$ cat src/rtl/multicycle_controller_pkg.sv
// Types and encodings shared by the multi-cycle RV32I controller and its ALU decoder.
// The TRAP state exists only when CTRL_ILLEGAL_TRAP_EN is defined.
package multicycle_controller_pkg;

    localparam logic [6:0] OP_LW   = 7'b0000011;
    localparam logic [6:0] OP_SW   = 7'b0100011;
    localparam logic [6:0] OP_R    = 7'b0110011;
    localparam logic [6:0] OP_I    = 7'b0010011;
    localparam logic [6:0] OP_JAL  = 7'b1101111;
    localparam logic [6:0] OP_BEQ  = 7'b1100011;

    localparam logic [1:0] SRCA_PC    = 2'b00;
    localparam logic [1:0] SRCA_OLDPC = 2'b01;
    localparam logic [1:0] SRCA_RD1   = 2'b10;

    localparam logic [1:0] SRCB_RD2  = 2'b00;
    localparam logic [1:0] SRCB_IMM  = 2'b01;
    localparam logic [1:0] SRCB_FOUR = 2'b10;

    localparam logic [1:0] RES_ALUOUT = 2'b00;
    localparam logic [1:0] RES_DATA   = 2'b01;
    localparam logic [1:0] RES_ALURES = 2'b10;

    localparam logic [1:0] IMM_I = 2'b00;
    localparam logic [1:0] IMM_S = 2'b01;
    localparam logic [1:0] IMM_B = 2'b10;
    localparam logic [1:0] IMM_J = 2'b11;

    localparam logic [1:0] ALUOP_ADD   = 2'b00;
    localparam logic [1:0] ALUOP_SUB   = 2'b01;
    localparam logic [1:0] ALUOP_FUNCT = 2'b10;

    localparam logic [2:0] ALU_ADD = 3'b000;
    localparam logic [2:0] ALU_SUB = 3'b001;
    localparam logic [2:0] ALU_AND = 3'b010;
    localparam logic [2:0] ALU_OR  = 3'b011;
    localparam logic [2:0] ALU_SLT = 3'b101;

    typedef enum logic [3:0] {
        FETCH, DECODE, MEMADR, MEMREAD, MEMWB, MEMWRITE,
        EXECUTER, EXECUTEI, ALUWB, JAL, BEQ
`ifdef CTRL_ILLEGAL_TRAP_EN
        , TRAP
`endif
    } mc_state_e;

    typedef struct packed {
        logic       pc_write;
        logic       adr_src;
        logic       mem_write;
        logic       ir_write;
        logic       reg_write;
        logic [1:0] result_src;
        logic [1:0] alu_src_a;
        logic [1:0] alu_src_b;
        logic [1:0] imm_src;
        logic [2:0] alu_control;
    } mc_control_signals_t;

    function automatic logic [1:0] imm_src_of(input logic [6:0] op);
        case (op)
            OP_SW:   return IMM_S;
            OP_BEQ:  return IMM_B;
            OP_JAL:  return IMM_J;
            default: return IMM_I;
        endcase
    endfunction

endpackage

$ cat src/rtl/multicycle_controller_if.sv
// Instruction fields, memory handshake and control bundle between controller and datapath.
interface multicycle_controller_if;
    import multicycle_controller_pkg::*;

    logic [6:0]          op;
    logic [2:0]          funct3;
    logic [6:0]          funct7;
    logic                zero;
    logic                mem_ready;
    logic                mem_req;
    mc_control_signals_t ctrl;
    logic                instr_done;
    logic                bus_err;
    logic                trap;

    modport master (
        input  op, funct3, funct7, zero, mem_ready,
        output mem_req, ctrl, instr_done, bus_err, trap
    );

    modport slave (
        output op, funct3, funct7, zero, mem_ready,
        input  mem_req, ctrl, instr_done, bus_err, trap
    );

endinterface

$ cat src/rtl/multicycle_controller_alu_decoder.sv
// ALU decoder: maps ALUOp plus funct fields to the ALU operation select.
module multicycle_controller_alu_decoder
    import multicycle_controller_pkg::*;
(
    input  logic       op_b5_i,
    input  logic [2:0] funct3_i,
    input  logic       funct7_b5_i,
    input  logic [1:0] alu_op_i,
    output logic [2:0] alu_control_o
);

    always_comb begin
        alu_control_o = ALU_ADD;
        case (alu_op_i)
            ALUOP_ADD: alu_control_o = ALU_ADD;
            ALUOP_SUB: alu_control_o = ALU_SUB;
            default: begin
                case (funct3_i)
                    3'b000:  alu_control_o = (op_b5_i & funct7_b5_i) ? ALU_SUB : ALU_ADD;
                    3'b010:  alu_control_o = ALU_SLT;
                    3'b110:  alu_control_o = ALU_OR;
                    3'b111:  alu_control_o = ALU_AND;
                    default: alu_control_o = ALU_ADD;
                endcase
            end
        endcase
    end

endmodule

$ cat src/rtl/multicycle_controller.sv
// Multi-cycle RV32I control FSM with req/ready memory handshake and bus timeout.
// Define CTRL_ILLEGAL_TRAP_EN to trap on illegal opcodes instead of treating them as NOPs.
module multicycle_controller
    import multicycle_controller_pkg::*;
#(
    parameter int unsigned TIMEOUT = 16
) (
    input  logic                   clk,
    input  logic                   rst,
    multicycle_controller_if.master bus
);

    localparam int CW = (TIMEOUT == 0) ? 1 : $clog2(TIMEOUT + 1);
    localparam logic [CW-1:0] TO_VAL = CW'(TIMEOUT);

    mc_state_e           state_q, state_d;
    logic [CW-1:0]       wait_cnt_q, wait_cnt_d;
    mc_control_signals_t ctrl_raw, ctrl_out;
    logic                mem_req_raw, done_raw, branch, pc_update, timeout;
    logic [1:0]          alu_op;
    logic [2:0]          alu_control;
    logic                unused_funct7;

    assign unused_funct7 = ^{bus.funct7[6], bus.funct7[4:0]};

    // A stalled access aborts once it has waited TIMEOUT cycles; a ready in that cycle wins.
    assign timeout = (TIMEOUT != 0) && mem_req_raw && !bus.mem_ready && (wait_cnt_q == TO_VAL);

    always_comb begin
        state_d     = state_q;
        ctrl_raw    = '0;
        mem_req_raw = 1'b0;
        done_raw    = 1'b0;
        branch      = 1'b0;
        pc_update   = 1'b0;
        ctrl_raw.imm_src = imm_src_of(bus.op);
        case (state_q)
            FETCH: begin
                mem_req_raw         = 1'b1;
                ctrl_raw.alu_src_b  = SRCB_FOUR;
                ctrl_raw.result_src = RES_ALURES;
                if (bus.mem_ready) begin
                    ctrl_raw.ir_write = 1'b1;
                    pc_update         = 1'b1;
                    state_d           = DECODE;
                end
            end
            DECODE: begin
                ctrl_raw.alu_src_a = SRCA_OLDPC;
                ctrl_raw.alu_src_b = SRCB_IMM;
                case (bus.op)
                    OP_LW, OP_SW: state_d = MEMADR;
                    OP_R:         state_d = EXECUTER;
                    OP_I:         state_d = EXECUTEI;
                    OP_JAL:       state_d = JAL;
                    OP_BEQ:       state_d = BEQ;
                    default: begin
`ifdef CTRL_ILLEGAL_TRAP_EN
                        state_d = TRAP;
`else
                        state_d  = FETCH;
                        done_raw = 1'b1;
`endif
                    end
                endcase
            end
            MEMADR: begin
                ctrl_raw.alu_src_a = SRCA_RD1;
                ctrl_raw.alu_src_b = SRCB_IMM;
                state_d = (bus.op == OP_LW) ? MEMREAD : MEMWRITE;
            end
            MEMREAD: begin
                mem_req_raw         = 1'b1;
                ctrl_raw.adr_src    = 1'b1;
                ctrl_raw.result_src = RES_ALUOUT;
                if (bus.mem_ready) state_d = MEMWB;
            end
            MEMWB: begin
                ctrl_raw.result_src = RES_DATA;
                ctrl_raw.reg_write  = 1'b1;
                done_raw            = 1'b1;
                state_d             = FETCH;
            end
            MEMWRITE: begin
                mem_req_raw        = 1'b1;
                ctrl_raw.adr_src   = 1'b1;
                ctrl_raw.mem_write = 1'b1;
                if (bus.mem_ready) begin
                    done_raw = 1'b1;
                    state_d  = FETCH;
                end
            end
            EXECUTER: begin
                ctrl_raw.alu_src_a = SRCA_RD1;
                ctrl_raw.alu_src_b = SRCB_RD2;
                state_d            = ALUWB;
            end
            EXECUTEI: begin
                ctrl_raw.alu_src_a = SRCA_RD1;
                ctrl_raw.alu_src_b = SRCB_IMM;
                state_d            = ALUWB;
            end
            ALUWB: begin
                ctrl_raw.result_src = RES_ALUOUT;
                ctrl_raw.reg_write  = 1'b1;
                done_raw            = 1'b1;
                state_d             = FETCH;
            end
            JAL: begin
                ctrl_raw.alu_src_a  = SRCA_OLDPC;
                ctrl_raw.alu_src_b  = SRCB_FOUR;
                ctrl_raw.result_src = RES_ALUOUT;
                pc_update           = 1'b1;
                state_d             = ALUWB;
            end
            BEQ: begin
                ctrl_raw.alu_src_a  = SRCA_RD1;
                ctrl_raw.alu_src_b  = SRCB_RD2;
                ctrl_raw.result_src = RES_ALUOUT;
                branch              = 1'b1;
                done_raw            = 1'b1;
                state_d             = FETCH;
            end
`ifdef CTRL_ILLEGAL_TRAP_EN
            TRAP: state_d = TRAP;
`endif
            default: state_d = FETCH;
        endcase
        if (timeout) begin
            state_d            = FETCH;
            ctrl_raw.ir_write  = 1'b0;
            ctrl_raw.reg_write = 1'b0;
            pc_update          = 1'b0;
            done_raw           = 1'b0;
        end
    end

    always_comb begin
        case (state_q)
            EXECUTER, EXECUTEI: alu_op = ALUOP_FUNCT;
            BEQ:                alu_op = ALUOP_SUB;
            default:            alu_op = ALUOP_ADD;
        endcase
    end

    multicycle_controller_alu_decoder u_alu_dec (
        .op_b5_i       (bus.op[5]),
        .funct3_i      (bus.funct3),
        .funct7_b5_i   (bus.funct7[5]),
        .alu_op_i      (alu_op),
        .alu_control_o (alu_control)
    );

    always_comb begin
        if (bus.mem_ready || timeout || (state_d != state_q)) begin
            wait_cnt_d = '0;
        end else if (mem_req_raw) begin
            wait_cnt_d = wait_cnt_q + CW'(1);
        end else begin
            wait_cnt_d = wait_cnt_q;
        end
    end

    always_ff @(posedge clk) begin
        if (rst) begin
            state_q    <= FETCH;
            wait_cnt_q <= '0;
        end else begin
            state_q    <= state_d;
            wait_cnt_q <= wait_cnt_d;
        end
    end

    // Reset gates every output combinationally so an in-flight access drops immediately.
    always_comb begin
        ctrl_out             = ctrl_raw;
        ctrl_out.alu_control = alu_control;
        ctrl_out.pc_write    = (branch & bus.zero) | pc_update;
        if (rst) ctrl_out = '0;
    end

    assign bus.ctrl       = ctrl_out;
    assign bus.mem_req    = mem_req_raw & ~rst;
    assign bus.instr_done = done_raw & ~rst;
    assign bus.bus_err    = timeout & ~rst;
`ifdef CTRL_ILLEGAL_TRAP_EN
    assign bus.trap       = (state_q == TRAP) & ~rst;
`else
    assign bus.trap       = 1'b0;
`endif

endmodule
$ cat src/flat_wrapper.sv
// flat-port wrapper written by rule: the top's interface ports become plain ports
module multicycle_controller_flat import multicycle_controller_pkg::*;
#(
    parameter int unsigned TIMEOUT = 16
)
  (clk, rst, bus_op, bus_funct3, bus_funct7, bus_zero, bus_mem_ready, bus_mem_req, bus_ctrl, bus_instr_done, bus_bus_err, bus_trap);
  multicycle_controller_if bus_i ();
  input  logic clk;
  input  logic rst;
  input wire logic [$bits(bus_i.op)-1:0] bus_op;
  input wire logic [$bits(bus_i.funct3)-1:0] bus_funct3;
  input wire logic [$bits(bus_i.funct7)-1:0] bus_funct7;
  input wire logic [$bits(bus_i.zero)-1:0] bus_zero;
  input wire logic [$bits(bus_i.mem_ready)-1:0] bus_mem_ready;
  output wire logic [$bits(bus_i.mem_req)-1:0] bus_mem_req;
  output wire logic [$bits(bus_i.ctrl)-1:0] bus_ctrl;
  output wire logic [$bits(bus_i.instr_done)-1:0] bus_instr_done;
  output wire logic [$bits(bus_i.bus_err)-1:0] bus_bus_err;
  output wire logic [$bits(bus_i.trap)-1:0] bus_trap;
  assign bus_i.op = bus_op;
  assign bus_i.funct3 = bus_funct3;
  assign bus_i.funct7 = bus_funct7;
  assign bus_i.zero = bus_zero;
  assign bus_i.mem_ready = bus_mem_ready;
  assign bus_mem_req = bus_i.mem_req;
  assign bus_ctrl = bus_i.ctrl;
  assign bus_instr_done = bus_i.instr_done;
  assign bus_bus_err = bus_i.bus_err;
  assign bus_trap = bus_i.trap;
  multicycle_controller #(.TIMEOUT(TIMEOUT)) u_core (.clk(clk), .rst(rst), .bus(bus_i));
endmodule
$ cat config.mk
export PLATFORM = asap7
export DESIGN_NAME = multicycle_controller_flat
export DESIGN_NICKNAME = d
export VERILOG_FILES = /design/src/rtl/multicycle_controller_pkg.sv /design/src/rtl/multicycle_controller_if.sv /design/src/rtl/multicycle_controller_alu_decoder.sv /design/src/rtl/multicycle_controller.sv /design/src/flat_wrapper.sv
export SDC_FILE = /design/constraint.sdc
export NUM_CORES = 1
export LEC_CHECK = 0
export ABC_AREA = 0
export BUFFER_PORTS_ARGS = -buffer_cell BUFx2_ASAP7_75t_R
export CAP_MARGIN = 25
export CORE_ASPECT_RATIO = 1.4
export CORE_MARGIN = 1
export CORE_UTILIZATION = 52
export CORNER = BC
export CTS_CLUSTER_DIAMETER = 20
export DETAILED_ROUTE_END_ITERATION = 8
export GPL_ROUTABILITY_DRIVEN = 0
export PLACE_DENSITY = 0.82
export SKIP_LAST_GASP = 1
export SYNTH_ARGS = -nofsm -noshare
export SYNTH_HDL_FRONTEND = slang
export SYNTH_SLANG_ARGS = --single-unit
$ cat constraint.sdc
# times in ps, capacitances in fF
create_clock -name clk -period 270 [get_ports clk]
set_input_delay 27 -clock clk [delete_from_list [all_inputs] [get_ports clk]]
set_output_delay 27 -clock clk [all_outputs]
set_load 2 [all_outputs]
$ cat asap7_excerpts/config.mk
# Some lines of asap7/config.mk
# A value set with ?= is a default, which the design's own settings replace.
export DONT_USE_CELLS          = *x1p*_ASAP7* *xp*_ASAP7*
export DONT_USE_CELLS          += SDF* ICG*
export MIN_ROUTING_LAYER       ?= M2
export MIN_CLK_ROUTING_LAYER   ?= M4
export MAX_ROUTING_LAYER       ?= M7
$ cat asap7_excerpts/tech.lef
# Some lines of asap7/lef/asap7_tech_1x_201209.lef
LAYER M2
  TYPE ROUTING ;
  DIRECTION HORIZONTAL ;
  WIDTH 0.018 ;
  PITCH 0.045 0.036 ;
END M2
LAYER M3
  TYPE ROUTING ;
  DIRECTION VERTICAL ;
  PITCH 0.036 ;
  WIDTH 0.018 ;
END M3
LAYER M4
  TYPE ROUTING ;
  DIRECTION HORIZONTAL ;
  PITCH 0.048 ;
  WIDTH 0.024 ;
END M4
LAYER M5
  TYPE ROUTING ;
  DIRECTION VERTICAL ;
  PITCH 0.048 ;
  WIDTH 0.024 ;
END M5
LAYER M6
  TYPE ROUTING ;
  DIRECTION HORIZONTAL ;
  PITCH 0.064 ;
  WIDTH 0.032 ;
END M6
LAYER M7
  TYPE ROUTING ;
  DIRECTION VERTICAL ;
  PITCH 0.064 ;
  WIDTH 0.032 ;
  TYPE ROUTING ;
  DIRECTION VERTICAL ;
END M7
# Some lines of asap7/lef/asap7sc7p5t_28_R_1x_220121a.lef
SITE asap7sc7p5t
  CLASS CORE ;
  SIZE 0.054 BY 0.270 ;
END asap7sc7p5t
$ cat asap7_excerpts/setRC.tcl
# Some lines of asap7/setRC.tcl
# Resistance in kohm and capacitance in fF, per um of wire. Final timing uses extracted values instead.
set_layer_rc -layer M2 -resistance 4.62311E-02 -capacitance 1.84542E-01
set_layer_rc -layer M3 -resistance 3.63251E-02 -capacitance 1.53955E-01
set_layer_rc -layer M4 -resistance 2.03083E-02 -capacitance 1.89434E-01
set_layer_rc -layer M5 -resistance 1.93005E-02 -capacitance 1.71593E-01
set_layer_rc -layer M6 -resistance 1.18619E-02 -capacitance 1.76146E-01
set_layer_rc -layer M7 -resistance 1.25311E-02 -capacitance 1.47030E-01
set_wire_rc -signal -resistance 3.23151E-02 -capacitance 1.73323E-01
set_wire_rc -clock -resistance 5.13971E-02 -capacitance 1.44549E-01
$ cat asap7_excerpts/cells.lib
/* An excerpt, not the whole library; the values are those that the flow read. It holds, for a
   selection of cell families, the type with the most instances after synthesis (run 1). It also
   covers part of the worst setup path after layout (run 1). Some of that path's arcs have their
   delay table, with only the index points near the path's slews and loads. All files have the units
   and conditions of the first. Other cells, attributes and tables are omitted. */
/* asap7/lib/NLDM/asap7sc7p5t_AO_RVT_FF_nldm_211120.lib.gz */
library (asap7sc7p5t_AO_RVT_FF_nldm_211120) {
  delay_model : table_lookup;
  capacitive_load_unit (1,ff);
  leakage_power_unit : "1pW";
  time_unit : "1ps";
  voltage_unit : "1V";
  nom_temperature : 0;
  nom_voltage : 0.77;
  operating_conditions (PVT_0P77V_0C) {
    process : 1;
    temperature : 0;
    voltage : 0.77;
  }
  cell (AO21x1_ASAP7_75t_R) {
    area : 0.08748;
    leakage_power () {
      value : 82.0151;
    }
    pin (Y) {
      direction : output;
      function : "(A1 * A2) + (B)";
      max_capacitance : 46.08;
    }
    pin (A1) {
      direction : input;
      capacitance : 0.620008;
    }
    pin (A2) {
      direction : input;
      capacitance : 0.634173;
    }
    pin (B) {
      direction : input;
      capacitance : 0.634463;
    }
  }
}
/* asap7/lib/NLDM/asap7sc7p5t_INVBUF_RVT_FF_nldm_220122.lib.gz */
library (asap7sc7p5t_INVBUF_RVT_FF_nldm_211120) {
  lu_table_template (delay_template_7x7_x1) {
    variable_1 : input_net_transition;
    variable_2 : total_output_net_capacitance;
  }
  cell (BUFx2_ASAP7_75t_R) {
    area : 0.0729;
    pin (Y) {
      direction : output;
      function : "A";
      max_capacitance : 92.16;
      timing () {
        related_pin : "A";
        timing_sense : positive_unate;
        timing_type : combinational;
        cell_rise (delay_template_7x7_x1) {
          index_1 ("5, 10");
          index_2 ("1.44, 2.88");
          values ( \
            "12.833, 15.1458", \
            "14.375, 16.6819" \
          );
        }
      }
    }
    pin (A) {
      direction : input;
      capacitance : 0.577042;
    }
  }
  cell (INVx1_ASAP7_75t_R) {
    area : 0.04374;
    leakage_power () {
      value : 32.6162;
    }
    pin (Y) {
      direction : output;
      function : "!A";
      max_capacitance : 46.08;
      timing () {
        related_pin : "A";
        timing_sense : negative_unate;
        timing_type : combinational;
        cell_rise (delay_template_7x7_x1) {
          index_1 ("40, 80, 160");
          index_2 ("2.88, 5.76");
          values ( \
            "21.4407, 30.6086", \
            "28.861, 41.2033", \
            "39.0587, 55.8996" \
          );
        }
      }
    }
    pin (A) {
      direction : input;
      capacitance : 0.683716;
    }
  }
}
/* asap7/lib/NLDM/asap7sc7p5t_OA_RVT_FF_nldm_211120.lib.gz */
library (asap7sc7p5t_OA_RVT_FF_nldm_211120) {
  lu_table_template (delay_template_7x7_x1) {
    variable_1 : input_net_transition;
    variable_2 : total_output_net_capacitance;
  }
  cell (OA21x2_ASAP7_75t_R) {
    area : 0.10206;
    leakage_power () {
      value : 118.393;
    }
    pin (Y) {
      direction : output;
      function : "(A1 * B) + (A2 * B)";
      max_capacitance : 92.16;
      timing () {
        related_pin : "A2";
        timing_sense : positive_unate;
        timing_type : combinational;
        cell_rise (delay_template_7x7_x1) {
          index_1 ("10, 20, 40");
          index_2 ("1.44, 2.88");
          values ( \
            "16.5926, 19.1316", \
            "19.3188, 21.8512", \
            "23.0486, 25.6471" \
          );
        }
      }
    }
    pin (A1) {
      direction : input;
      capacitance : 0.618357;
    }
    pin (A2) {
      direction : input;
      capacitance : 0.64849;
    }
    pin (B) {
      direction : input;
      capacitance : 0.636321;
    }
  }
}
/* asap7/lib/NLDM/asap7sc7p5t_SIMPLE_RVT_FF_nldm_211120.lib.gz */
library (asap7sc7p5t_SIMPLE_RVT_FF_nldm_250407) {
  lu_table_template (delay_template_7x7) {
    variable_1 : input_net_transition;
    variable_2 : total_output_net_capacitance;
  }
  cell (AND3x1_ASAP7_75t_R) {
    area : 0.08748;
    cell_leakage_power : 64.4823;
    leakage_power () {
      value : 64.4823;
    }
    pin (Y) {
      direction : output;
      function : "(A * B * C)";
      max_capacitance : 46.08;
      timing () {
        related_pin : "C";
        timing_sense : positive_unate;
        timing_type : combinational;
        cell_rise (delay_template_7x7) {
          index_1 ("20, 40");
          index_2 ("0.72, 1.44, 2.88");
          values ( \
            "19.0026, 21.6116, 26.0782", \
            "20.7297, 23.4116, 27.9541" \
          );
        }
      }
    }
    pin (A) {
      direction : input;
      capacitance : 0.653322;
    }
    pin (B) {
      direction : input;
      capacitance : 0.612447;
    }
    pin (C) {
      direction : input;
      capacitance : 0.645417;
    }
  }
  cell (AND4x1_ASAP7_75t_R) {
    area : 0.10206;
    pin (Y) {
      direction : output;
      function : "(A * B * C * D)";
      max_capacitance : 46.08;
      timing () {
        related_pin : "D";
        timing_sense : positive_unate;
        timing_type : combinational;
        cell_rise (delay_template_7x7) {
          index_1 ("20, 40, 80");
          index_2 ("1.44, 2.88, 5.76");
          values ( \
            "26.0617, 30.894, 39.2961", \
            "27.5692, 32.4811, 40.9674", \
            "29.7651, 34.758, 43.3363" \
          );
        }
      }
    }
    pin (A) {
      direction : input;
      capacitance : 0.65759;
    }
    pin (B) {
      direction : input;
      capacitance : 0.613859;
    }
    pin (C) {
      direction : input;
      capacitance : 0.612111;
    }
    pin (D) {
      direction : input;
      capacitance : 0.630056;
    }
  }
}
/* asap7/lib/NLDM/asap7sc7p5t_SEQ_RVT_FF_nldm_220123.lib */
library (asap7sc7p5t_SEQ_RVT_FF_nldm_220123) {
  lu_table_template (delay_template_7x7) {
    variable_1 : input_net_transition;
    variable_2 : total_output_net_capacitance;
  }
  cell (DFFHQNx1_ASAP7_75t_R) {
    area : 0.2916;
    leakage_power () {
      value : 150.698;
    }
    pin (QN) {
      direction : output;
      function : "IQN";
      max_capacitance : 46.08;
      timing () {
        related_pin : "CLK";
        timing_sense : non_unate;
        timing_type : rising_edge;
        cell_fall (delay_template_7x7) {
          index_1 ("5, 10, 20");
          index_2 ("5.76, 11.52, 23.04");
          values ( \
            "50.4255, 65.2031, 92.4605", \
            "51.954, 66.7169, 93.9906", \
            "54.6668, 69.46, 96.7046" \
          );
        }
      }
    }
    pin (CLK) {
      direction : input;
      capacitance : 0.52201;
    }
    pin (D) {
      direction : input;
      capacitance : 0.62135;
    }
    ff (IQN,IQNN) {
      clocked_on : "CLK";
      next_state : "!D";
    }
  }
}
# Word-level counts from Yosys, hierarchy flattened

Cells that the tools add are included.
Widths: inputs -> output; s select.

Register bits: 9
Input port bits: 21
Output and inout port bits: 20
Word-level logic and storage cells: 82

$add $sub $neg: 1
Eq/ne operators: 22
Mux-type cells: 29
Bitwise operators: 7
Reduce and logical (&&, ||, !) cells: 21

Operators by type and width:

| kind                | count |
|---|---|
| $pmux 4 s6          | 1 |
| $pmux 4 s5          | 1 |
| $eq 4x3->1 const B  | 4 |
| $mux 16             | 1 |
| $mux 4              | 4 |
| $pmux 2 s2          | 4 |
| $eq 7x6->1 const B  | 2 |
| $eq 7x7->1 const B  | 2 |
| $reduce_or 2->1     | 7 |
| $eq 4x4->1 const B  | 3 |
| $pmux 3 s4          | 1 |
| $reduce_or 3->1     | 4 |
| $mux 1              | 11 |
| $eq 4x2->1 const B  | 2 |
| $eq 7x2->1 const B  | 1 |
| $eq 7x5->1 const B  | 1 |
| $eq 3x3->1 const B  | 2 |
| $pmux 2 s3          | 1 |
| $pmux 3 s2          | 1 |
| $reduce_or 6->1     | 1 |
| $add 5x1->5 const B | 1 |
| $and 1x1->1         | 5 |
| $eq 5x5->1 const B  | 1 |
| $eq 4x1->1 const B  | 1 |
| other kinds (16)    | 18 |

# Depth between registers and ports, before layout

Gate-level depths: netlist (run 1).

Depth in word-level cells: 9
Gate-level depth with buffers: 7
Mapped depth without buffers: 6

# Cells and area by module

Synthesis (run 1) repeated with hierarchy kept, for this count alone.

Cell total of the unflattened synthesis: 146
Area, all modules: 15.921 µm²

Modules (own cells, without submodules):

| module                            | times used | cells an instance | area an instance (µm²) | sequential area each (µm²) |
|---|---|---|---|---|
| multicycle_controller             | 1          | 137               | 15.192                 | 2.624 |
| multicycle_controller_alu_decoder | 1          | 9                 | 0.729                  | 0.000 |

# Worst setup path after synthesis (run 1)

OpenSTA, ideal clock, no wires.

Path kind: register to register
Start: reg u_core.state_q[0]
End: reg u_core.wait_cnt_q[2]
Setup time: 10.1 ps
Data arrival time: 202.1 ps
Required time: 259.9 ps
Slack: 57.8 ps
Cell stages (with the launch flop): 7
Buffers on the path: 1
Period minus slack after synthesis: 212.2 ps
Cell sequence: DFFHQNx1 > BUFx3 > OR4x1 > AO21x2 > OA211x2 > OA211x2 > OA211x2

Longest elaborated chain between the ends: 9
Elaborated cells between the ends (all ways): 22
Those cells by class: eq/ne: 8; mux: 6; reduce/logical: 8

Ends and longest elaborated chain:

| item                                     | RTL line                     | RTL |
|---|---|---|
| from (decl)                              | multicycle_controller.sv:16  | `mc_state_e state_q, state_d;` |
| from (signal assigned)                   | multicycle_controller.sv:169 | `state_q <= state_d;` |
| $eq 4x2->1, or another cell as far along | multicycle_controller.sv:37  | `case (state_q)` |
| $reduce_or 3->1 (no line)                | n/a                          |  |
| $mux 1                                   | multicycle_controller.sv:37  |  |
| $logic_and 1x1->1 (2 in a row)           | multicycle_controller.sv:27  | `assign timeout = (TIMEOUT != 0) && mem_req_raw && !bus.mem_ready && (wait_cnt_q == TO_VAL);` |
| $mux 4                                   | multicycle_controller.sv:129 | `if (timeout) begin` |
| $ne 4x4->1                               | multicycle_controller.sv:155 | `if (bus.mem_ready \|\| timeout \|\| (state_d != state_q)) begin` |
| $logic_or 1x1->1                         | multicycle_controller.sv:155 |  |
| $reduce_or 2->1 (no line)                | n/a                          |  |
| to (signal assigned)                     | multicycle_controller.sv:170 | `wait_cnt_q <= wait_cnt_d;` |
| to (decl)                                | multicycle_controller.sv:17  | `logic [CW-1:0] wait_cnt_q, wait_cnt_d;` |

Parallel ways exist; a longest one is shown, timed or not.
A chain may end at the register's enable or synchronous reset.

# Worst setup path in the final report (run 1)

Start: reg u_core.state_q[0]
End: out bus_instr_done

Longest elaborated chain between the ends: 7
Elaborated cells between the ends (all ways): 15
Those cells by class: eq/ne: 6; mux: 3; bitwise: 1; reduce/logical: 5

Ends and longest elaborated chain:

| item                                     | RTL line                     | RTL |
|---|---|---|
| $eq 4x2->1, or another cell as far along | multicycle_controller.sv:37  |  |
| $reduce_or 3->1 (no line)                | n/a                          |  |
| $mux 1                                   | multicycle_controller.sv:37  |  |
| $logic_and 1x1->1 (2 in a row)           | multicycle_controller.sv:27  |  |
| $mux 1 *                                 | multicycle_controller.sv:129 |  |
| $and 1x1->1 *                            | multicycle_controller.sv:184 | `assign bus.instr_done = done_raw & ~rst;` |
| to (decl)                                | flat_wrapper.sv:17           | `output wire logic [$bits(bus_i.instr_done)-1:0] bus_instr_done;` |

Every way passes the cells marked *; elsewhere a longest branch is shown, timed or not.

# The excerpt's cells in the synthesized netlist (run 1)

Cells by type:

| cell                          | count | area of all instances (µm²) |
|---|---|---|
| AND3x1                        | 13    | 1.137 |
| AND4x1                        | 10    | 1.021 |
| DFFHQNx1                      | 9     | 2.624 |
| INVx1                         | 9     | 0.394 |
| OA21x2                        | 8     | 0.816 |
| AO21x1                        | 8     | 0.700 |
| BUFx2                         | 6     | 0.437 |
| types not in the excerpt (28) | 77    | 8.588 |
| total                         | 140   | 15.717 |

# Slew, load and delay along the final worst setup path (run 1)

With extracted wires. A load is pins plus wire; the timer also models wire resistance, so a delay can differ from the table's value at that load.

Path kind: register to output
Clock arrival at the launching flip-flop: 28.0 ps

Arc by arc:

| cell     | arc       | edges        | input wire delay (ps) | slew at the input (ps) | load capacitance (fF) | cell delay (ps) | arrival at the output (ps) |
|---|---|---|---|---|---|---|---|
| DFFHQNx1 | CLK -> QN | rise -> fall | 0.0                   | 12.7                   | 10.09                 | 62.3            | 90.3 |
| INVx1    | A -> Y    | fall -> rise | 1.2                   | 63.6                   | 5.41                  | 35.3            | 126.7 |
| AND4x1   | D -> Y    | rise -> rise | 0.6                   | 46.8                   | 2.63                  | 31.9            | 159.2 |
| AND3x1   | C -> Y    | rise -> rise | 0.3                   | 22.9                   | 1.38                  | 21.6            | 181.1 |
| OA21x2   | A2 -> Y   | rise -> rise | 0.2                   | 13.1                   | 0.62                  | 16.0            | 197.3 |
| BUFx2    | A -> Y    | rise -> rise | 0.0                   | 7.1                    | 2.19                  | 14.6            | 211.9 |

Data arrival time: 212.2 ps
Required time: 243.0 ps
Slack: 30.8 ps

==> impl_metrics.ini, run 1 <==
[status]
status = complete, no violations

[flow_run]
cap_violations = 0

[power]
powerDensity_mw_per_mm2 = 6690
leakagePower_uw = 0.0126
ir_drop_uv = 3080

[yosys]
ys_types = 35
syn_nets = 161
syn-cell-area_um2 = 15.7
yosysWarnings = 1
synth_ff_type = DFFHQNx1
synth-async-reset-ratio = 0
synth-seq-area-share = 0.167
avgSynthCellArea_um2 = 0.112
synth_cells = 140
ys_ff_latch = 9

[floorplan]
core.rowCount = 23
start_util = 0.551
die_area_um2 = 56.5
die_w_um = 6.65
coreArea_um2 = 28.5
chipHeight_um = 8.50
ios = 41

[cts]
ctsHoldBuffers = 0
clkLatencyLatePin_ps = 29
cts_setup_buffers = 0
clock-sinks = 9
ctsHtreeMaxLevel = 1
cts_resized = 0
cts.clk_slew.worst_paths_ps = 14
cts_tree = done
numCtsBuffers = 3
cts_root_buffer = BUFx2
clk_path_buf_depth = 2

[sta]
skew_ps = 1.74
fin_crit_ps = 239
finalSetupViolations = 0
max_freq_ghz = 4.18
period_share = 0.886
finalHoldViolCount = 0
fin_tns_setup_ps = 0
drv_slew = 0
relSlewSlack = 0.736
tightest_slew_ps = 84.6
grt_setup_unrepaired = false

[min_path]
min_path_type = primary input to register

[final_layout]
finalNonFillerCells = 217
final_common_cell = BUFx2
area_delta_synth_final_pct = 22.4
drive_above_1_share = 0.491
antenna-diode-count = 0
nNetsFinal = 193
most-common-layout-cells = BUFx2 (37), AND3x1 (13), AND4x1 (10)

[critical_path]
path_cells = INVx1 -> AND4x1 -> AND3x1 -> OA21x2 -> BUFx2
cp.arrival_ps = 212
end_kind = primary output
crit_fanout = 13
cp.buffers_inverters = 2
critPathRequiredTime_ps = 243
start_kind = register
cp_slowest_stage_delay_ps = 62
path_class = register to primary output
crit_slowest_cell = DFFHQNx1
cp_top_family = flip-flops

[route]
wirelength_um = 359
vias_per_cell = 6.57
ant_nets = 0
vias = 1425
wire_per_inst_um = 1.65
drtPass1Iterations = 2
dr.first_iter.drc_count = 18
drc = 0

[placement]
dp_cells = 213
port_buffers = 33
dp_hpwl_um = 292

[grt]
grt_pass1_wl_um = 611
grt_usage = 0.0837
grt_max_degree = 14
grt_overflow_total = 0
grt_pass1_vias = 1419
[per-layer routing]
layer  routed length, µm  track usage  up-vias
M1                     -            -      570
M2                   112        0.148      760
M3                   199        0.195       78
M4                    29       0.0253       17
M5                    17       0.0325        0
M6                     0            0        0
M7                     0            0        -
[cells in the mapped netlist, drive strengths merged, types with 2 or more instances]
cell    number  area, µm²
OR2          5      0.437
NAND2        7      0.671
AND5         5      0.583
AOI21        2      0.233
OA21         8      0.816
NOR2         7      0.612
AND2         9      0.787
AND3        13       1.14
AO211        2      0.467
DFFHQN       9       2.62
NAND3        2      0.321
OR3          5      0.437
OA211        7      0.816
XOR2         4      0.642
OR4          2      0.204
INV         12      0.569
AND4        10       1.02
BUF         11      0.962
OAI21        2      0.233
AO21         9      0.802
[metrics by stage]
stage	util	cell area (µm²)	power (µW)	worst slack, ps	hold WS [ps]
after global placement	0.664	18.9	91.9	32.1	43.3
after detailed placement	0.664	18.9	92.6	31.4	43.3
after global routing	0.675	19.2	132	25.1	11.0
after CTS	0.675	19.2	129	32.0	11.4
after floorplan	-	15.7	82.2	57.8	41.7
final	0.675	19.2	129	30.8	11.5
[kinds of logic (layout without fill, tap and decap cells)]
| group | after synthesis | in the layout | share of synthesized area |
|---|---|---|---|
| buf+inv | 23 | 54 | 0.0974 |
| compound gates | 35 | 35 | 0.269 |
| simple gates | 67 | 67 | 0.413 |
| xor+xnor | 5 | 5 | 0.0510 |
| other cells | 1 | 1 | 0.00278 |
| flops | 9 | 9 | 0.167 |
[report_power, final]
group          internal, µW  leakage [µW]  switching [µW]
clock                  19.6      0.000174            17.8
combinational          18.2        0.0109            19.8
sequential             51.3       0.00148            1.93
total                  89.0        0.0126            39.6
[registers in the layout, summed over array words and instances (netlist names)]
| signal | count |
|---|---|
| u_core.wait_cnt_q | 5 |
| u_core.state_q | 4 |
[layout make-up]
cell class	count	area (µm²)
Tie cell	1	0.0437
Clock buffer	4	0.292
Sequential cell	9	2.62
Fill cell	173	9.27
Multi-Input combinational cell	107	11.5
Timing Repair Buffer	38	2.84
Inverter	12	0.569
Tap cell	46	1.34
[path summary, 6_finish.rpt]
kind / startpoint / endpoint / slack, ps / cells after the start
worst min-delay path: rst / u_core.state_q[3]$_SDFF_PP0_ / 11 / 2
worst max register to register: u_core.state_q[1]$_SDFF_PP0_ / u_core.wait_cnt_q[2]$_SDFFE_PP0P_ / 34 / 6
worst max-delay path: u_core.state_q[0]$_SDFF_PP0_ / bus_instr_done / 31 / 5
worst min register to register: u_core.wait_cnt_q[3]$_SDFFE_PP0P_ / u_core.wait_cnt_q[3]$_SDFFE_PP0P_ / 48 / 2
Note: power is estimated with default switching activity, not from simulation.
==> run 2, diff against run 1 <==
Settings changed: RECOVER_POWER set to 50.
==> impl_metrics.ini, run 2 (same netlist as run 1, synthesis figures left out) <==
[critical_path]
crit_fanout = 10
cp_top_family = compound AO/OA/AOI/OAI gates
critPathLaunch = u_core.state_q[2]$_SDFF_PP0_
path_depth = 6
end_kind = register
path_cells = INVx1 -> OR4x1 -> AO21x1 -> OA211x2 -> OA211x2 -> OA211x2
path_class = register to register
cp.arrival_ps = 275
cp-endpoint = u_core.wait_cnt_q[2]$_SDFFE_PP0P_
crit_top_cell = OA211x2
crit_slowest_cell = DFFHQNx1
cp_slowest_stage_delay_ps = 64
start_kind = register
critPathRequiredTime_ps = 298
r2r_end = u_core.wait_cnt_q[2]$_SDFFE_PP0P_
r2r_cells = 6
cp.buffers_inverters = 1
ff2ff_setup_slack_ps = 22
reg2reg_from = u_core.state_q[2]$_SDFF_PP0_

[route]
drtPass1Iterations = 2
drc = 0
wirelength_um = 361
route.m4.wl_um = 31
ant_nets = 0
vias_per_cell = 6.69
top_layer_used = M5
dr_wl_m3_um = 198
dr.first_iter.drc_count = 18
wire_per_inst_um = 1.66
vias = 1452
wl_m2_um = 113

[floorplan]
ios = 41
start_util = 0.551
chipHeight_um = 8.50
coreArea_um2 = 28.5
core.rowCount = 23
die_area_um2 = 56.5
die_w_um = 6.65

[power]
powerDensity_mw_per_mm2 = 6710
pwr-share-seq = 0.414
p_comb_frac = 0.295
leakagePower_uw = 0.0124
p_switching_uw = 39.5
finalPower_uw = 128
ir_drop_uv = 3130
p_int_uw = 88.9
p_sw_frac = 0.308
p_clk_frac = 0.291

[sta]
drv_slew = 0
period_share = 0.917
grt_setup_unrepaired = false
finalSetupViolations = 0
fin_crit_ps = 248
relSlewSlack = 0.736
max_freq_ghz = 4.04
skew_ps = 1.63
finalHoldViolCount = 0
tightest_slew_ps = 84.4
fin_tns_setup_ps = 0
worst_slack_ps = 22.3

[placement]
port_buffers = 33
dp_hpwl_um = 292
placed_cell_area_um2 = 18.9
pre_cts_slack_ps = 31.4

[min_path]
hold_depth = 2
min_path_type = primary input to register

[grt]
grt_max_degree = 14
grt_pass1_vias = 1419
grt_overflow_total = 0
grt_usage = 0.0837
grt_pass1_wl_um = 611

[final_layout]
seq_area_um2 = 2.62
reg_top3 = u_core.wait_cnt_q (5), u_core.state_q (4)
nNetsFinal = 193
multi_input_area_um2 = 11.5
largest_reg_flops = 5
final_cell_area_um2 = 19.1
fillers = 177
final_common_cell = BUFx2
largest_register = u_core.wait_cnt_q
antenna-diode-count = 0
area_delta_synth_final_pct = 21.8
most-common-layout-cells = BUFx2 (41), AND3x1 (13), INVx1 (10), AND4x1 (10)
drive_above_1_share = 0.480

[cts]
ctsHtreeMaxLevel = 1
clock-sinks = 9
cts_setup_buffers = 0
cts_root_buffer = BUFx2
cts_tree = done
ctsHoldBuffers = 0
cts.clk_slew.worst_paths_ps = 14
numCtsBuffers = 3
clkLatencyLatePin_ps = 29
cts_resized = 0
clk_path_buf_depth = 2

[status]
status = complete, no violations

[flow_run]
cap_violations = 0
-- run 2: metal layers --
layer,vias up,global-route usage
M2,768,0.148
M4,17,0.0253
M7,-,0
M5,0,0.0325
M1,570,-
M3,97,0.195
M6,0,0
-- run 2: worst min path at each step --
stage                                   end  start  slack [ps]
6_report       u_core.state_q[3]$_SDFF_PP0_    rst          12
3_5_place_dp   u_core.state_q[3]$_SDFF_PP0_    rst          43
4_1_cts        u_core.state_q[3]$_SDFF_PP0_    rst          11
5_1_grt        u_core.state_q[3]$_SDFF_PP0_    rst          11
2_1_floorplan  u_core.state_q[3]$_SDFF_PP0_    rst          42
3_3_place_gp   u_core.state_q[3]$_SDFF_PP0_    rst          43
-- run 2: power groups by stage --
stage | clock, µW | combinational [µW] | sequential (µW)
floorplan | 0 | 28.5 | 53.7
global placement | 0 | 37.1 | 54.8
detailed placement | 0 | 37.8 | 54.8
CTS | 37.9 | 37.9 | 53.2
global route | 39.9 | 39.2 | 53.2
finish | 37.4 | 37.9 | 53.2
-- run 2: stage by stage --
stage	cells	utilization	hold slack, ps
2_1_floorplan	140	-	41.7
3_3_place_gp	213	0.664	43.3
3_5_place_dp	213	0.664	43.3
4_1_cts	217	0.675	11.4
5_1_grt	217	0.672	11.0
6_report	217	0.672	11.6
-- run 2: cell type report --
cell class              instances  share of cell area
clock buffers                   4              0.0152
well taps                      46              0.0701
inverters                      12              0.0289
multi-input cells             107               0.601
repair buffers                 38               0.145
flip-flops and latches          9               0.137
tie cells                       1             0.00228
==> run 3, diff against run 2 <==
Settings changed: CORE_UTILIZATION 52 to 56, PLACE_DENSITY 0.82 to 0.87.
Clock period 270 ps to 290 ps, I/O delays scaled along.
==> impl_metrics.ini, run 3 (same netlist as run 1, synthesis figures left out) <==
[route]
wire_per_inst_um = 1.66
drtPass1Iterations = 3
top_layer_used = M5
wirelength_um = 357
dr_wl_m3_um = 206
wl_m2_um = 104
vias_per_cell = 6.56
ant_nets = 0
drc = 0
route.m4.wl_um = 33
dr.first_iter.drc_count = 19
vias = 1410

[cts]
numCtsBuffers = 3
clk_path_buf_depth = 2
clkLatencyLatePin_ps = 29
cts_root_buffer = BUFx2
clock-sinks = 9
ctsHoldBuffers = 0
cts.clk_slew.worst_paths_ps = 13
cts_setup_buffers = 0
cts_resized = 0
ctsHtreeMaxLevel = 1
cts_tree = done

[critical_path]
end_kind = register
start_kind = register
r2r_end = u_core.wait_cnt_q[2]$_SDFFE_PP0P_
r2r_cells = 6
cp_slowest_stage_delay_ps = 68
reg2reg_from = u_core.state_q[2]$_SDFF_PP0_
crit_fanout = 12
cp.arrival_ps = 280
path_class = register to register
path_cells = INVx1 -> OR4x1 -> AO21x1 -> OA211x2 -> OA211x2 -> OA211x2
crit_slowest_cell = DFFHQNx1
critPathRequiredTime_ps = 318
crit_top_cell = OA211x2
ff2ff_setup_slack_ps = 37

[sta]
tightest_slew_ps = 82.8
relSlewSlack = 0.741
grt_setup_unrepaired = false
max_freq_ghz = 3.96
finalHoldViolCount = 0
finalSetupViolations = 0
period_share = 0.871
drv_slew = 0
skew_ps = 1.55
fin_tns_setup_ps = 0
fin_crit_ps = 253
whs_ps = 13.6

[floorplan]
ios = 41
die_w_um = 6.48
chipHeight_um = 8.27
core.rowCount = 22
start_util = 0.598
coreArea_um2 = 26.3
die_area_um2 = 53.6

[grt]
grt_usage = 0.0861
grt_overflow_total = 0
grt_pass1_wl_um = 602
grt_max_degree = 13
grt_pass1_vias = 1414

[power]
powerDensity_mw_per_mm2 = 6270
ir_drop_uv = 3230
leakagePower_uw = 0.0125

[final_layout]
antenna-diode-count = 0
nNetsFinal = 193
most-common-layout-cells = BUFx2 (39), AND3x1 (13), INVx1 (10), AND4x1 (10)
largest_reg_flops = 5
final_common_cell = BUFx2
reg_top3 = u_core.wait_cnt_q (5), u_core.state_q (4)
largest_register = u_core.wait_cnt_q
drive_above_1_share = 0.480
area_delta_synth_final_pct = 21.6

[status]
status = complete, no violations

[placement]
dp_hpwl_um = 294
port_buffers = 33

[min_path]
min_path_type = primary input to register
hold_depth = 2
worstHoldStart = rst
holdPathEnd = u_core.state_q[3]$_SDFF_PP0_

[flow_run]
cap_violations = 0
==> run 3: area by class of cell <==
class | count | area, µm²
Clock buffer | 4 | 0.292
Fill cell | 136 | 7.19
Inverter | 12 | 0.554
Multi-Input combinational cell | 107 | 11.5
Sequential cell | 9 | 2.62
Tap cell | 44 | 1.28
Tie cell | 1 | 0.0437
Timing Repair Buffer | 38 | 2.81
==> run 3: per-layer routing <==
metal  up-vias  global-route usage
M7           -                   0
M6           0                   0
M5           0              0.0316
M4          21              0.0324
M3          84               0.209
M2         735               0.139
M1         570                   -
==> run 3: worst max-delay path, delay by kind of cell, from the launching register on <==
family	cells	cell delay (ps)
AO/OA/AOI/OAI	4	115
buffers and inverters	1	27
flip-flops	1	68
AND/OR/NAND/NOR	1	38
==> run 3: how the worst max path moves through the flow <==
| stage | from | to | slack [ps] | cells after the start |
|---|---|---|---|---|
| 2_1_floorplan | u_core.state_q[0]$_SDFF_PP0_ | u_core.wait_cnt_q[2]$_SDFFE_PP0P_ | 78 | 6 |
| 3_3_place_gp | u_core.state_q[2]$_SDFF_PP0_ | u_core.wait_cnt_q[2]$_SDFFE_PP0P_ | 48 | 6 |
| 3_5_place_dp | u_core.state_q[2]$_SDFF_PP0_ | u_core.wait_cnt_q[2]$_SDFFE_PP0P_ | 47 | 6 |
| 4_1_cts | u_core.state_q[2]$_SDFF_PP0_ | bus_mem_req | 53 | 5 |
| 5_1_grt | u_core.state_q[2]$_SDFF_PP0_ | u_core.wait_cnt_q[2]$_SDFFE_PP0P_ | 29 | 6 |
| 6_report | u_core.state_q[2]$_SDFF_PP0_ | u_core.wait_cnt_q[2]$_SDFFE_PP0P_ | 37 | 6 |
==> run 3: report_power, final <==
group	leakage, µW	internal [µW]	switching [µW]	total [µW]
clock	0.000174	18.2	16.6	34.8
sequential	0.00148	47.7	1.11	48.8
combinational	0.0108	16.9	19.2	36.1
==> run 3: stage by stage <==
| stage | worst slack [ps] | instance area (µm²) | total power (µW) | utilization | instances |
|---|---|---|---|---|---|
| after floorplan | 77.8 | 15.7 | 76.6 | - | 140 |
| after global placement | 47.9 | 18.9 | 85.5 | 0.718 | 211 |
| after detailed placement | 47.1 | 18.9 | 86.3 | 0.718 | 211 |
| after CTS | 52.9 | 19.2 | 120 | 0.729 | 215 |
| after global routing | 29.5 | 19.1 | 123 | 0.727 | 215 |
| final | 37.4 | 19.1 | 120 | 0.727 | 215 |
